## config.mk

```make
export PLATFORM = asap7
export DESIGN_NAME = mul_hilo_unit
export DESIGN_NICKNAME = d
export VERILOG_FILES = /design/src/rtl/mul_hilo_unit.sv
export SDC_FILE = /design/constraint.sdc
export NUM_CORES = 1
export LEC_CHECK = 0
export BUFFER_PORTS_ARGS = -buffer_cell BUFx2_ASAP7_75t_R
export CAP_MARGIN = 20
export CORE_MARGIN = 1
export CORE_UTILIZATION = 56
export CORNER = BC
export CTS_BUF_LIST = BUFx8_ASAP7_75t_R
export DETAILED_ROUTE_END_ITERATION = 7
export PLACE_DENSITY = 0.78
export SETUP_SLACK_MARGIN = 15.0
export SYNTH_ARGS = -nofsm -noshare
export SYNTH_HDL_FRONTEND = slang
export SYNTH_SLANG_ARGS = --single-unit
```

## constraint.sdc

```tcl
# times in ps, capacitances in fF
create_clock -name clk -period 690 [get_ports clk]
set_clock_uncertainty 5 [all_clocks]
set_input_delay 0 -clock clk [delete_from_list [all_inputs] [get_ports clk]]
set_output_delay 0 -clock clk [all_outputs]
set_load 2 [all_outputs]
```

## src/rtl/mul_hilo_unit.sv

```systemverilog
// mul_hilo_unit: iterative radix-2 shift-add multiplier with HI/LO registers
// for the mini-MIPS execute stage (MULT/MULTU, MTHI/MTLO, read by MFHI/MFLO).
//
// Ports:
//   clk, reset_n         clock, asynchronous active-low reset
//   start, is_signed     1-cycle multiply request, MULT(1)/MULTU(0), taken in IDLE only
//   op_a, op_b           multiplicand (rs) / multiplier (rt), sampled with start
//   hi_we/hi_wdata       MTHI write, honoured in IDLE only
//   lo_we/lo_wdata       MTLO write, honoured in IDLE only
//   busy                 high in RUN and FIN (pipeline stall)
//   done                 1-cycle pulse in FIN; hi/lo already hold the product
//   hi, lo               HI / LO registers
//
// Optional feature: define MUL_EARLY_TERM_EN to skip the run once the remaining
// multiplier bits are all zero (results identical, latency shorter).
module mul_hilo_unit #(
  parameter int unsigned WIDTH = 32
) (
  input  logic             clk,
  input  logic             reset_n,
  input  logic             start,
  input  logic             is_signed,
  input  logic [WIDTH-1:0] op_a,
  input  logic [WIDTH-1:0] op_b,
  input  logic             hi_we,
  input  logic [WIDTH-1:0] hi_wdata,
  input  logic             lo_we,
  input  logic [WIDTH-1:0] lo_wdata,
  output logic             busy,
  output logic             done,
  output logic [WIDTH-1:0] hi,
  output logic [WIDTH-1:0] lo
);

  localparam int unsigned CW = $clog2(WIDTH + 1);

  typedef enum logic [1:0] {S_IDLE, S_RUN, S_FIN} state_t;

  state_t             state_q, state_d;
  logic [WIDTH-1:0]   mcand_q, mcand_d;
  logic [WIDTH-1:0]   mplier_q, mplier_d;
  logic [WIDTH:0]     acc_q, acc_d;
  logic [CW-1:0]      cnt_q, cnt_d;
  logic               neg_q, neg_d;
  logic [WIDTH-1:0]   hi_q, hi_d;
  logic [WIDTH-1:0]   lo_q, lo_d;
  logic               busy_q, busy_d;
  logic               done_q, done_d;

  logic [WIDTH-1:0]   a_mag, b_mag;
  logic [WIDTH:0]     sum;
  logic [2*WIDTH:0]   step_full;
  logic [CW-1:0]      step_cnt;
  logic [2*WIDTH-1:0] product;
`ifdef MUL_EARLY_TERM_EN
  logic [WIDTH-1:0]   rem_mask;
`endif

  always_comb begin
    // Magnitudes; -2^(W-1) negates to itself, which read unsigned is exact.
    a_mag = (is_signed && op_a[WIDTH-1]) ? (~op_a + WIDTH'(1)) : op_a;
    b_mag = (is_signed && op_b[WIDTH-1]) ? (~op_b + WIDTH'(1)) : op_b;

    // One shift-add step; the extra acc bit holds the add carry.
    sum       = mplier_q[0] ? (acc_q + {1'b0, mcand_q}) : acc_q;
    step_full = {sum, mplier_q} >> 1;
    step_cnt  = cnt_q - CW'(1);

`ifdef MUL_EARLY_TERM_EN
    // The low cnt_q bits of mplier_q are still unconsumed multiplier bits;
    // if they are all zero the rest of the run only shifts.
    rem_mask = ~({WIDTH{1'b1}} << cnt_q);
    if ((mplier_q & rem_mask) == '0) begin
      step_full = {acc_q, mplier_q} >> cnt_q;
      step_cnt  = '0;
    end
`endif

    product = neg_q ? (~step_full[2*WIDTH-1:0] + (2*WIDTH)'(1))
                    : step_full[2*WIDTH-1:0];

    state_d  = state_q;
    mcand_d  = mcand_q;
    mplier_d = mplier_q;
    acc_d    = acc_q;
    cnt_d    = cnt_q;
    neg_d    = neg_q;
    hi_d     = hi_q;
    lo_d     = lo_q;
    busy_d   = busy_q;
    done_d   = 1'b0;

    unique case (state_q)
      S_IDLE: begin
        if (hi_we) hi_d = hi_wdata;
        if (lo_we) lo_d = lo_wdata;
        if (start) begin
          mcand_d  = a_mag;
          mplier_d = b_mag;
          acc_d    = '0;
          cnt_d    = CW'(WIDTH);
          neg_d    = is_signed & (op_a[WIDTH-1] ^ op_b[WIDTH-1]);
          busy_d   = 1'b1;
          state_d  = S_RUN;
        end
      end
      S_RUN: begin
        acc_d    = step_full[2*WIDTH:WIDTH];
        mplier_d = step_full[WIDTH-1:0];
        cnt_d    = step_cnt;
        // Product is written on the same edge that enters FIN so that hi/lo
        // are already valid while done is high.
        if (step_cnt == '0) begin
          hi_d    = product[2*WIDTH-1:WIDTH];
          lo_d    = product[WIDTH-1:0];
          done_d  = 1'b1;
          state_d = S_FIN;
        end
      end
      S_FIN: begin
        busy_d  = 1'b0;
        state_d = S_IDLE;
      end
      default: begin
        busy_d  = 1'b0;
        state_d = S_IDLE;
      end
    endcase
  end

  always_ff @(posedge clk or negedge reset_n) begin
    if (!reset_n) begin
      state_q  <= S_IDLE;
      mcand_q  <= '0;
      mplier_q <= '0;
      acc_q    <= '0;
      cnt_q    <= '0;
      neg_q    <= 1'b0;
      hi_q     <= '0;
      lo_q     <= '0;
      busy_q   <= 1'b0;
      done_q   <= 1'b0;
    end else begin
      state_q  <= state_d;
      mcand_q  <= mcand_d;
      mplier_q <= mplier_d;
      acc_q    <= acc_d;
      cnt_q    <= cnt_d;
      neg_q    <= neg_d;
      hi_q     <= hi_d;
      lo_q     <= lo_d;
      busy_q   <= busy_d;
      done_q   <= done_d;
    end
  end

  assign busy = busy_q;
  assign done = done_q;
  assign hi   = hi_q;
  assign lo   = lo_q;

endmodule

```

==> impl_metrics.ini, run 1 <==
[run_status]
status = complete, but fails checks
failed_checks = hold timing

[power]
p_leak_nw = 161
seq_power_share_pct = 23.4
swShare_pct = 45.8
p_switching_mw = 1.94
irDropWorstVdd_mv = 5.04
share_comb_of_total_power_pct = 70.0
intPower_mw = 2.30
pwr-share-clk_pct = 6.6
power_density_nw_per_um2 = 15600

[placed_design]
dp.final_hpwl_mm = 4.06
place_area_um2 = 241
gp_congestion = 0.613
io_buffers = 199

[clock_network]
clk_pin_slew_ps = 16
insertion_delay_ps = 54
clock_path_buffers = 2
htreeDepth = 4
cts-root-buf = BUFx8
clock_sinks = 171
cts_buffers = 17
cts_tree = built
cts_resized = 0

[worst_setup_path]
rr_worst_depth = 14
critical_path_class = reg2reg
r2r-end = hi[24]
worstReg2RegStart = acc_q[0]
cp_data_arrival_time_ps = 481
endpoint_kind = flop
worstPathMaxFanout = 8
required_ps = 722
ff2ff_setup_slack_ps = 242
start_kind = flop

[detailed_routing]
drt-initial-drc-count = 495
ant_nets = 0
vias_per_cell = 7.81
first_pass_iters = 4
finalWirelength_mm = 5.81
wl_m2_mm = 2.09
wl_m3_mm = 2.64
m4_length_um = 908
drc = 0
vias = 19400
wl_per_cell_um = 2.34

[final_layout]
antenna-diode-count = 0
layout_common_cells = 548 x BUFx2, 171 x DFFASRHQNx1, 171 x TIEHIx1, 140 x AO21x1, 129 x NAND2x1
final_nets = 2460
final_area_um2 = 272
final_common_cell = BUFx2
drive_gt1_share_pct = 47.5
area_delta_synth_final_pct = 22.1
fill_cells = 1936

[sta]
finalCriticalPeriod_ps = 448
slew_headroom_pct = 28.8
rsz0062_at_grt = no
timing.setup.tns_ps = 0
drv_slew = 0
finalHoldViolations = 4
worst_pin_slew_ps = 228
setup_viol = 0
hold_ws_ps = -2.03
fin_crit_sh_pct = 65.0
timing.fmax_mhz = 2230

[global_route]
grt_pass1_vias = 17100
grt_usage_pct = 14.3
grt_pass1_wl_mm = 8.96
grt_overflow = 0
grt_max_degree = 129

[synthesis]
synth.distinct_cells = 46
async_flop_share_pct = 100
synth_area_leader_cell = DFFASRHQNx1
seq_area_frac_synth_pct = 29.0
ys_warn_count = 1
synth.top_cell.area_share_pct = 29.0
netlist_instances = 1708
synth_seq_cells = 171
ys.flop_type = DFFASRHQNx1
yosys-top-cells-area = DFFASRHQNx1 29%, XNOR2x2 7.0%, AO21x1 5.5%
synth_area_um2 = 223
synth_area_per_cell_um2 = 0.131

[hold_path]
worstHoldPathType = in2async

[run]
max-cap-violations = 0

[floorplan]
die_y_um = 22.0
die_x_um = 22.0
num_rows = 73
start_util_pct = 56.8
core_area_um2 = 393
ios = 200
die-area_um2 = 482
-- cells in the mapped netlist (all sizes together), types with 2 or more instances --
library cell / number
DFFASRHQN: 171
AO21: 140
BUF: 132
NAND2: 131
INV: 121
OA21: 117
XNOR2: 98
OR3: 81
AND2: 75
AOI21: 68
OA211: 66
AND3: 64
XOR2: 64
OR2: 52
OAI21: 47
OAI22: 40
AND4: 39
NOR2: 30
OR4: 27
AOI211: 21
MAJ: 19
AO32: 18
OR5: 14
AND5: 12
AO221: 10
AOI22: 10
NAND3: 8
NOR3: 7
OA22: 6
AO31: 5
AO22: 3
AOI221: 3
AO211: 2
OA31: 2
-- power groups by stage --
stage / Combinational [mW] / Clock [mW] / Sequential (mW)
after floorplan: 2.67 / 0 / 0.810
after global placement: 2.80 / 0 / 0.985
after detailed placement: 2.84 / 0 / 0.990
after CTS: 2.92 / 0.283 / 0.982
after global routing: 3.07 / 0.294 / 1.00
final: 2.97 / 0.282 / 0.991
-- area by class of cell --
cell class | instances | area, um^2 | area share (%)
clock buffers | 17 | 2.97 | 1.09
clock inverters | 15 | 2.22 | 0.814
inverters | 121 | 5.29 | 1.94
multi-input cells | 1283 | 143 | 52.7
flip-flops and latches | 171 | 64.8 | 23.8
well taps | 146 | 4.26 | 1.56
tie cells | 171 | 7.48 | 2.75
repair buffers | 560 | 41.8 | 15.4
-- layer usage --
metal | up-vias | part of all wire (%) | global-route usage [%]
M3 | 1757 | 45 | 26.8
M5 | 2 | 2.8 | 3.33
M6 | 2 | 0 | 0
M1 | 7117 | - | -
M2 | 10300 | 36 | 36.7
M7 | - | 0.086 | 0
M4 | 169 | 16 | 3.68
-- through the flow --
step | std cells | utilization, % | setup WS (ps) | total power [mW] | hold WS, ps
floorplan | 1878 | - | 275 | 3.48 | -21.9
global placement | 2098 | 61.3 | 256 | 3.79 | 13.0
detailed placement | 2100 | 61.4 | 250 | 3.83 | 12.8
CTS | 2482 | 69.2 | 244 | 4.19 | 0.0738
global route | 2484 | 69.4 | 224 | 4.36 | 0.541
finish | 2484 | 69.4 | 242 | 4.24 | -2.03
-- kinds of logic (layout without fill, tap and decap cells) --
kind of cell | after synthesis | count (layout) | synth area share [%]
compound gates | 561 | 561 | 28.8
simple gates | 540 | 540 | 22.6
buf+inv | 253 | 713 | 6.68
flops | 171 | 171 | 29.0
xor+xnor | 162 | 162 | 11.6
fa+ha+maj | 20 | 20 | 1.21
other cells | 1 | 171 | 0.0196
-- critical path, cell delays in order (launching register included) --
cell and delay, ps:
DFFASRHQNx1 54, NOR2x1 17, FAx1 27, OAI21x1 19, AO221x1 42, AND2x2 25
AOI221x1 23, XNOR2x2 32, OR3x1 29, AO21x1 25, OR5x1 44, OR3x1 32
NAND2x1 12, XOR2x2 29, OA21x2 15
-- worst max-delay path by stage --
stage | slack, ps | cells past startpoint | end | from
after global placement | 256 | 14 | hi[24] | acc_q[0]
after detailed placement | 250 | 14 | hi[24] | acc_q[0]
after CTS | 244 | 16 | hi[31] | acc_q[0]
final | 242 | 14 | hi[24] | acc_q[0]
after global routing | 224 | 16 | hi[31] | acc_q[0]
after floorplan | 275 | 15 | hi[24] | acc_q[0]
-- sequential cells by signal (all words and copies together) (netlist names) --
signal and cells:
busy 1, hi 32, state_q 2, neg_q 1, cnt_q 6, mplier_q 32, done 1, lo 32
acc_q 32, mcand_q 32
-- repair_timing --
action,4_1_cts,5_1_grt
endpoints found under the hold margin,186,0
hold buffers,350,0
setup buffers,0,0
Power figures use the tool's default switching activity.
==> run 2, diff against run 1 <==
Settings changed: CORE_UTILIZATION 56 to 55, PLACE_DENSITY 0.78 to 0.8.
Clock period 690 ps to 370 ps, I/O delays scaled along.
==> impl_metrics.ini, run 2 (synthesis results as in run 1) <==
[run_status]
status = complete, but fails checks
failed_checks = slew limit, setup timing

[power]
irDropWorstVdd_mv = 12.6
power_density_nw_per_um2 = 30500
p_leak_nw = 182

[global_route]
grtUsagem2_pct = 37.6
grt_max_degree = 136
grt_pass1_wl_mm = 9.65
use_m4_pct = 4.11
grt_usage_pct = 15.4
top_usage_layer = M2
grt_overflow = 0
grt_use_m3_pct = 30.6
grt_pass1_vias = 18500

[sta]
drv_slew = 88
slew_headroom_pct = -50.0
setup_viol = 60
finalCriticalPeriod_ps = 424
timing.setup.tns_ps = -1508
rsz0062_at_grt = yes
setup_ws_ps = -54.0
fin_crit_sh_pct = 115
finalHoldViolations = 0
worst_pin_slew_ps = 480
timing.fmax_mhz = 2360

[worst_setup_path]
start_kind = flop
required_ps = 402
critical_path_class = reg2reg
endpoint_kind = flop
startpoint = state_q[1]
worstPathMaxFanout = 135
worstReg2RegStart = state_q[1]
cp_data_arrival_time_ps = 456

[final_layout]
final_util_pct = 74.1
antenna-diode-count = 0
final_common_cell = BUFx2
regArea_um2 = 64.8
fill_cells = 1816
area_delta_synth_final_pct = 33.3
multi_input_area_um2 = 144
final_nets = 2710
drive_gt1_share_pct = 53.1
layout_common_cells = 566 x BUFx2, 225 x BUFx3, 171 x DFFASRHQNx1, 171 x TIEHIx1, 136 x AO21x1

[clock_network]
cts_tree = built
clk_pin_slew_ps = 17
clock_path_buffers = 2
cts-root-buf = BUFx8
cts_buffers = 17
insertion_delay_ps = 53
htreeDepth = 4
clock_sinks = 171

[floorplan]
start_util_pct = 55.6
die_y_um = 22.1
die-area_um2 = 490
num_rows = 74
die_x_um = 22.1
ios = 200
core_area_um2 = 401

[hold_path]
hp-start = op_a[3]
worstHoldPathType = in2reg

[detailed_routing]
ant_nets = 0
drt-initial-drc-count = 514
drc = 0
vias = 20900
finalWirelength_mm = 6.25
wl_per_cell_um = 2.28
vias_per_cell = 7.62
first_pass_iters = 6

[run]
max-cap-violations = 0

[placed_design]
pre_cts_ws_ps = -32.5
dp.final_hpwl_mm = 4.44
io_buffers = 199
gp_congestion = 0.601
[run 2: cell count changes in the layout (fill, tap and decap cells not counted), moves of 4 or more]
cell	change
AO21x1	-4
BUFx3	+220
BUFx2	+18
AO21x2	+4
INVx4	-4
AND5x1	-4
AND5x2	+4
BUFx6f	+14
[run 2: stage by stage]
stage	hold WS [ps]	area (um^2)	cells	power, mW
finish	1.85	297	2736	9.06
global route	0.617	297	2736	9.28
CTS	0.0421	296	2726	8.85
detailed placement	-1.99	261	2312	8.04
global placement	-1.20	261	2312	7.95
floorplan	-21.9	231	1878	6.51
[run 2: final cells by class]
cell class	instances	area share (%)
clock buffers	17	1.00
clock inverters	15	1.38
inverters	121	1.79
multi-input cells	1283	48.6
flip-flops and latches	171	21.8
well taps	148	1.45
tie cells	171	2.51
repair buffers	810	21.5
[run 2: final timing paths]
kind	end	slack, ps	cells after the start
worst max-delay path	hi[30]	-54	4
worst min-delay path	mcand_q[3]	2	6
worst max register to register	hi[30]	-54	4
worst min register to register	hi[19]	35	1
max in group asynchronous	acc_q[9]	250	7
min in group asynchronous	hi[25]	5	6
[run 2: timing repair]
action | CTS | global route
setup endpoints to repair | 24 | 27
pin swaps | 36 | 34
setup buffers | 14 | 10
gates resized for setup | 10 | 5
hold endpoints to repair | 212 | 0
hold buffers | 368 | 0
[run 2: routing by layer]
metal  wire length (um)  share of wire, %
M7                    0                 0
M6                    1             0.016
M5                  145               2.3
M4                 1050                17
M3                 2990                48
M2                 2060                33
[run 2: report_power, final]
part | total, mW | switching (mW) | internal (mW)
combinational | 6.86 | 3.24 | 3.62
sequential | 1.62 | 0.365 | 1.25
clock | 0.586 | 0.334 | 0.252
total | 9.06 | 3.94 | 5.12
[run 2: worst max-delay path, stage by stage, from the launching register on]
cell and delay, ps:
DFFASRHQNx1 93, NAND2x2 33, BUFx24 31, OA31x2 77
AO21x1 15
==> run 3, diff against run 2 <==
Settings changed: SETUP_SLACK_MARGIN 15.0 to 40.0.
==> impl_metrics.ini, run 3 (synthesis results as in run 1) <==
[run_status]
status = complete, but fails checks
failed_checks = setup timing

[clock_network]
clk_pin_slew_ps = 17
insertion_delay_ps = 57
cts-root-buf = BUFx8
clock_sinks = 171
htreeDepth = 4
clock_path_buffers = 2
cts_buffers = 17
cts_tree = built

[worst_setup_path]
critical_path_class = reg2reg
ff2ff_setup_slack_ps = -32
critPathSlowestCell = DFFASRHQNx1
max_stage_delay_ps = 45
required_ps = 403
start_kind = flop
path_cells = NOR2x1, FAx1, OAI21x1, AO221x2, BUFx3, AOI21x1, OA21x2, XOR2x2, AND4x2, NAND3x2, OR5x1, OR3x1, NAND2x1, XOR2x2, OA21x2
startpoint = mcand_q[0]
worstReg2RegStart = mcand_q[0]
r2r-end = hi[24]
worstPathMaxFanout = 8
cp_data_arrival_time_ps = 435
rr_worst_depth = 15
endpoint_kind = flop

[sta]
slew_headroom_pct = 32.9
finalCriticalPeriod_ps = 402
drv_slew = 0
setup_viol = 23
rsz0062_at_grt = yes
timing.fmax_mhz = 2490
setup_ws_ps = -31.6
timing.setup.tns_ps = -521
worst_pin_slew_ps = 215
fin_crit_sh_pct = 109
finalHoldViolations = 0

[floorplan]
die-area_um2 = 490
die_x_um = 22.1
die_y_um = 22.1
core_area_um2 = 401
ios = 200
start_util_pct = 55.6
num_rows = 74

[detailed_routing]
drt-initial-drc-count = 477
vias_per_cell = 7.59
drc = 0
ant_nets = 0
wl_per_cell_um = 2.28
vias = 20800
first_pass_iters = 4
finalWirelength_mm = 6.27

[final_layout]
area_delta_synth_final_pct = 33.6
layout_common_cells = 577 x BUFx2, 218 x BUFx3, 171 x DFFASRHQNx1, 171 x TIEHIx1, 138 x AO21x1
final_common_cell = BUFx2
final_nets = 2721
drive_gt1_share_pct = 53.4
fill_cells = 1774
antenna-diode-count = 0

[power]
power_mw = 9.03
intPower_mw = 5.09
pwr-share-clk_pct = 6.2
p_switching_mw = 3.94
share_comb_of_total_power_pct = 75.9
p_leak_nw = 183
swShare_pct = 43.7
power_density_nw_per_um2 = 30300
irDropWorstVdd_mv = 9.47
seq_power_share_pct = 17.8

[global_route]
grt_max_degree = 69
grt_overflow = 0
grt_usage_pct = 15.1
grt_pass1_vias = 18500
grt_pass1_wl_mm = 9.48

[placed_design]
dp.final_hpwl_mm = 4.45
io_buffers = 199
gp_congestion = 0.625

[hold_path]
min_to = mcand_q[1]
hold_depth = 6
worstHoldPathType = in2reg
hp-start = op_a[1]

[run]
max-cap-violations = 0
-- run 3: cell count changes in the layout (fill, tap and decap cells not counted), moves of 3 or more --
cell    delta
AND3x1     -3
BUFx2     +11
BUFx3      -7
BUFx6f     +8
-- run 3: repair_timing --
action,CTS,global route
endpoints found under the setup margin,26,34
gates resized for setup,16,6
pin swaps,30,30
gates cloned,0,1
setup buffers,8,7
hold buffers,371,8
hold endpoints to repair,196,8
-- run 3: power groups by stage --
stage          Combinational [mW]  Sequential (mW)  Clock (mW)
2_1_floorplan                5.00             1.51           0
3_3_place_gp                 6.39             1.61           0
3_5_place_dp                 6.47             1.62           0
4_1_cts                      6.71             1.60       0.563
5_1_grt                      7.06             1.63       0.583
6_report                     6.86             1.61       0.564
-- run 3: layout make-up --
type | instances | area, um^2 | area share [%]
repair buffers | 820 | 64.8 | 21.7
clock inverters | 15 | 3.30 | 1.10
clock buffers | 17 | 2.97 | 0.997
well taps | 148 | 4.32 | 1.45
flip-flops and latches | 171 | 64.8 | 21.7
multi-input cells | 1284 | 145 | 48.7
inverters | 121 | 5.29 | 1.77
tie cells | 171 | 7.48 | 2.51
-- run 3: worst max-delay path, delay by kind of cell (launching register included) --
| kind | cells | cell delay (ps) |
|---|---|---|
| adder cells (fa/ha/maj) | 1 | 28 |
| AND/OR/NAND/NOR | 6 | 140 |
| buffers and inverters | 1 | 18 |
| AO/OA/AOI/OAI | 5 | 91 |
| XOR/XNOR | 2 | 52 |
| flip-flops | 1 | 45 |
-- run 3: worst max-delay path by stage --
stage                         to  cells past startpoint
after floorplan           hi[24]                     15
after global placement    hi[29]                     16
after detailed placement  hi[29]                     15
after CTS                 hi[30]                     15
after global routing      hi[24]                     15
final                     hi[24]                     15
-- run 3: per-stage QoR --
| step | hold slack [ps] | setup WS, ps | area, um^2 | std cells | utilization (%) |
|---|---|---|---|---|---|
| 2_1_floorplan | -21.9 | -33.0 | 231 | 1878 | - |
| 3_3_place_gp | 12.5 | -26.7 | 261 | 2320 | 65.2 |
| 3_5_place_dp | 12.9 | -29.6 | 261 | 2320 | 65.2 |
| 4_1_cts | 0.00720 | -19.4 | 296 | 2731 | 73.9 |
| 5_1_grt | 1.59 | -40.3 | 298 | 2747 | 74.3 |
| 6_report | 1.93 | -31.6 | 298 | 2747 | 74.3 |
-- run 3: routing by layer --
layer / up-vias / track usage [%] / wire length [um]
M2: 11100 / 37.0 / 2110
M5: 8 / 2.69 / 147
M1: 7640 / - / -
M6: 0 / 0.231 / 13
M4: 154 / 4.82 / 1040
M7: - / 0 / 0
M3: 1983 / 29.4 / 2960
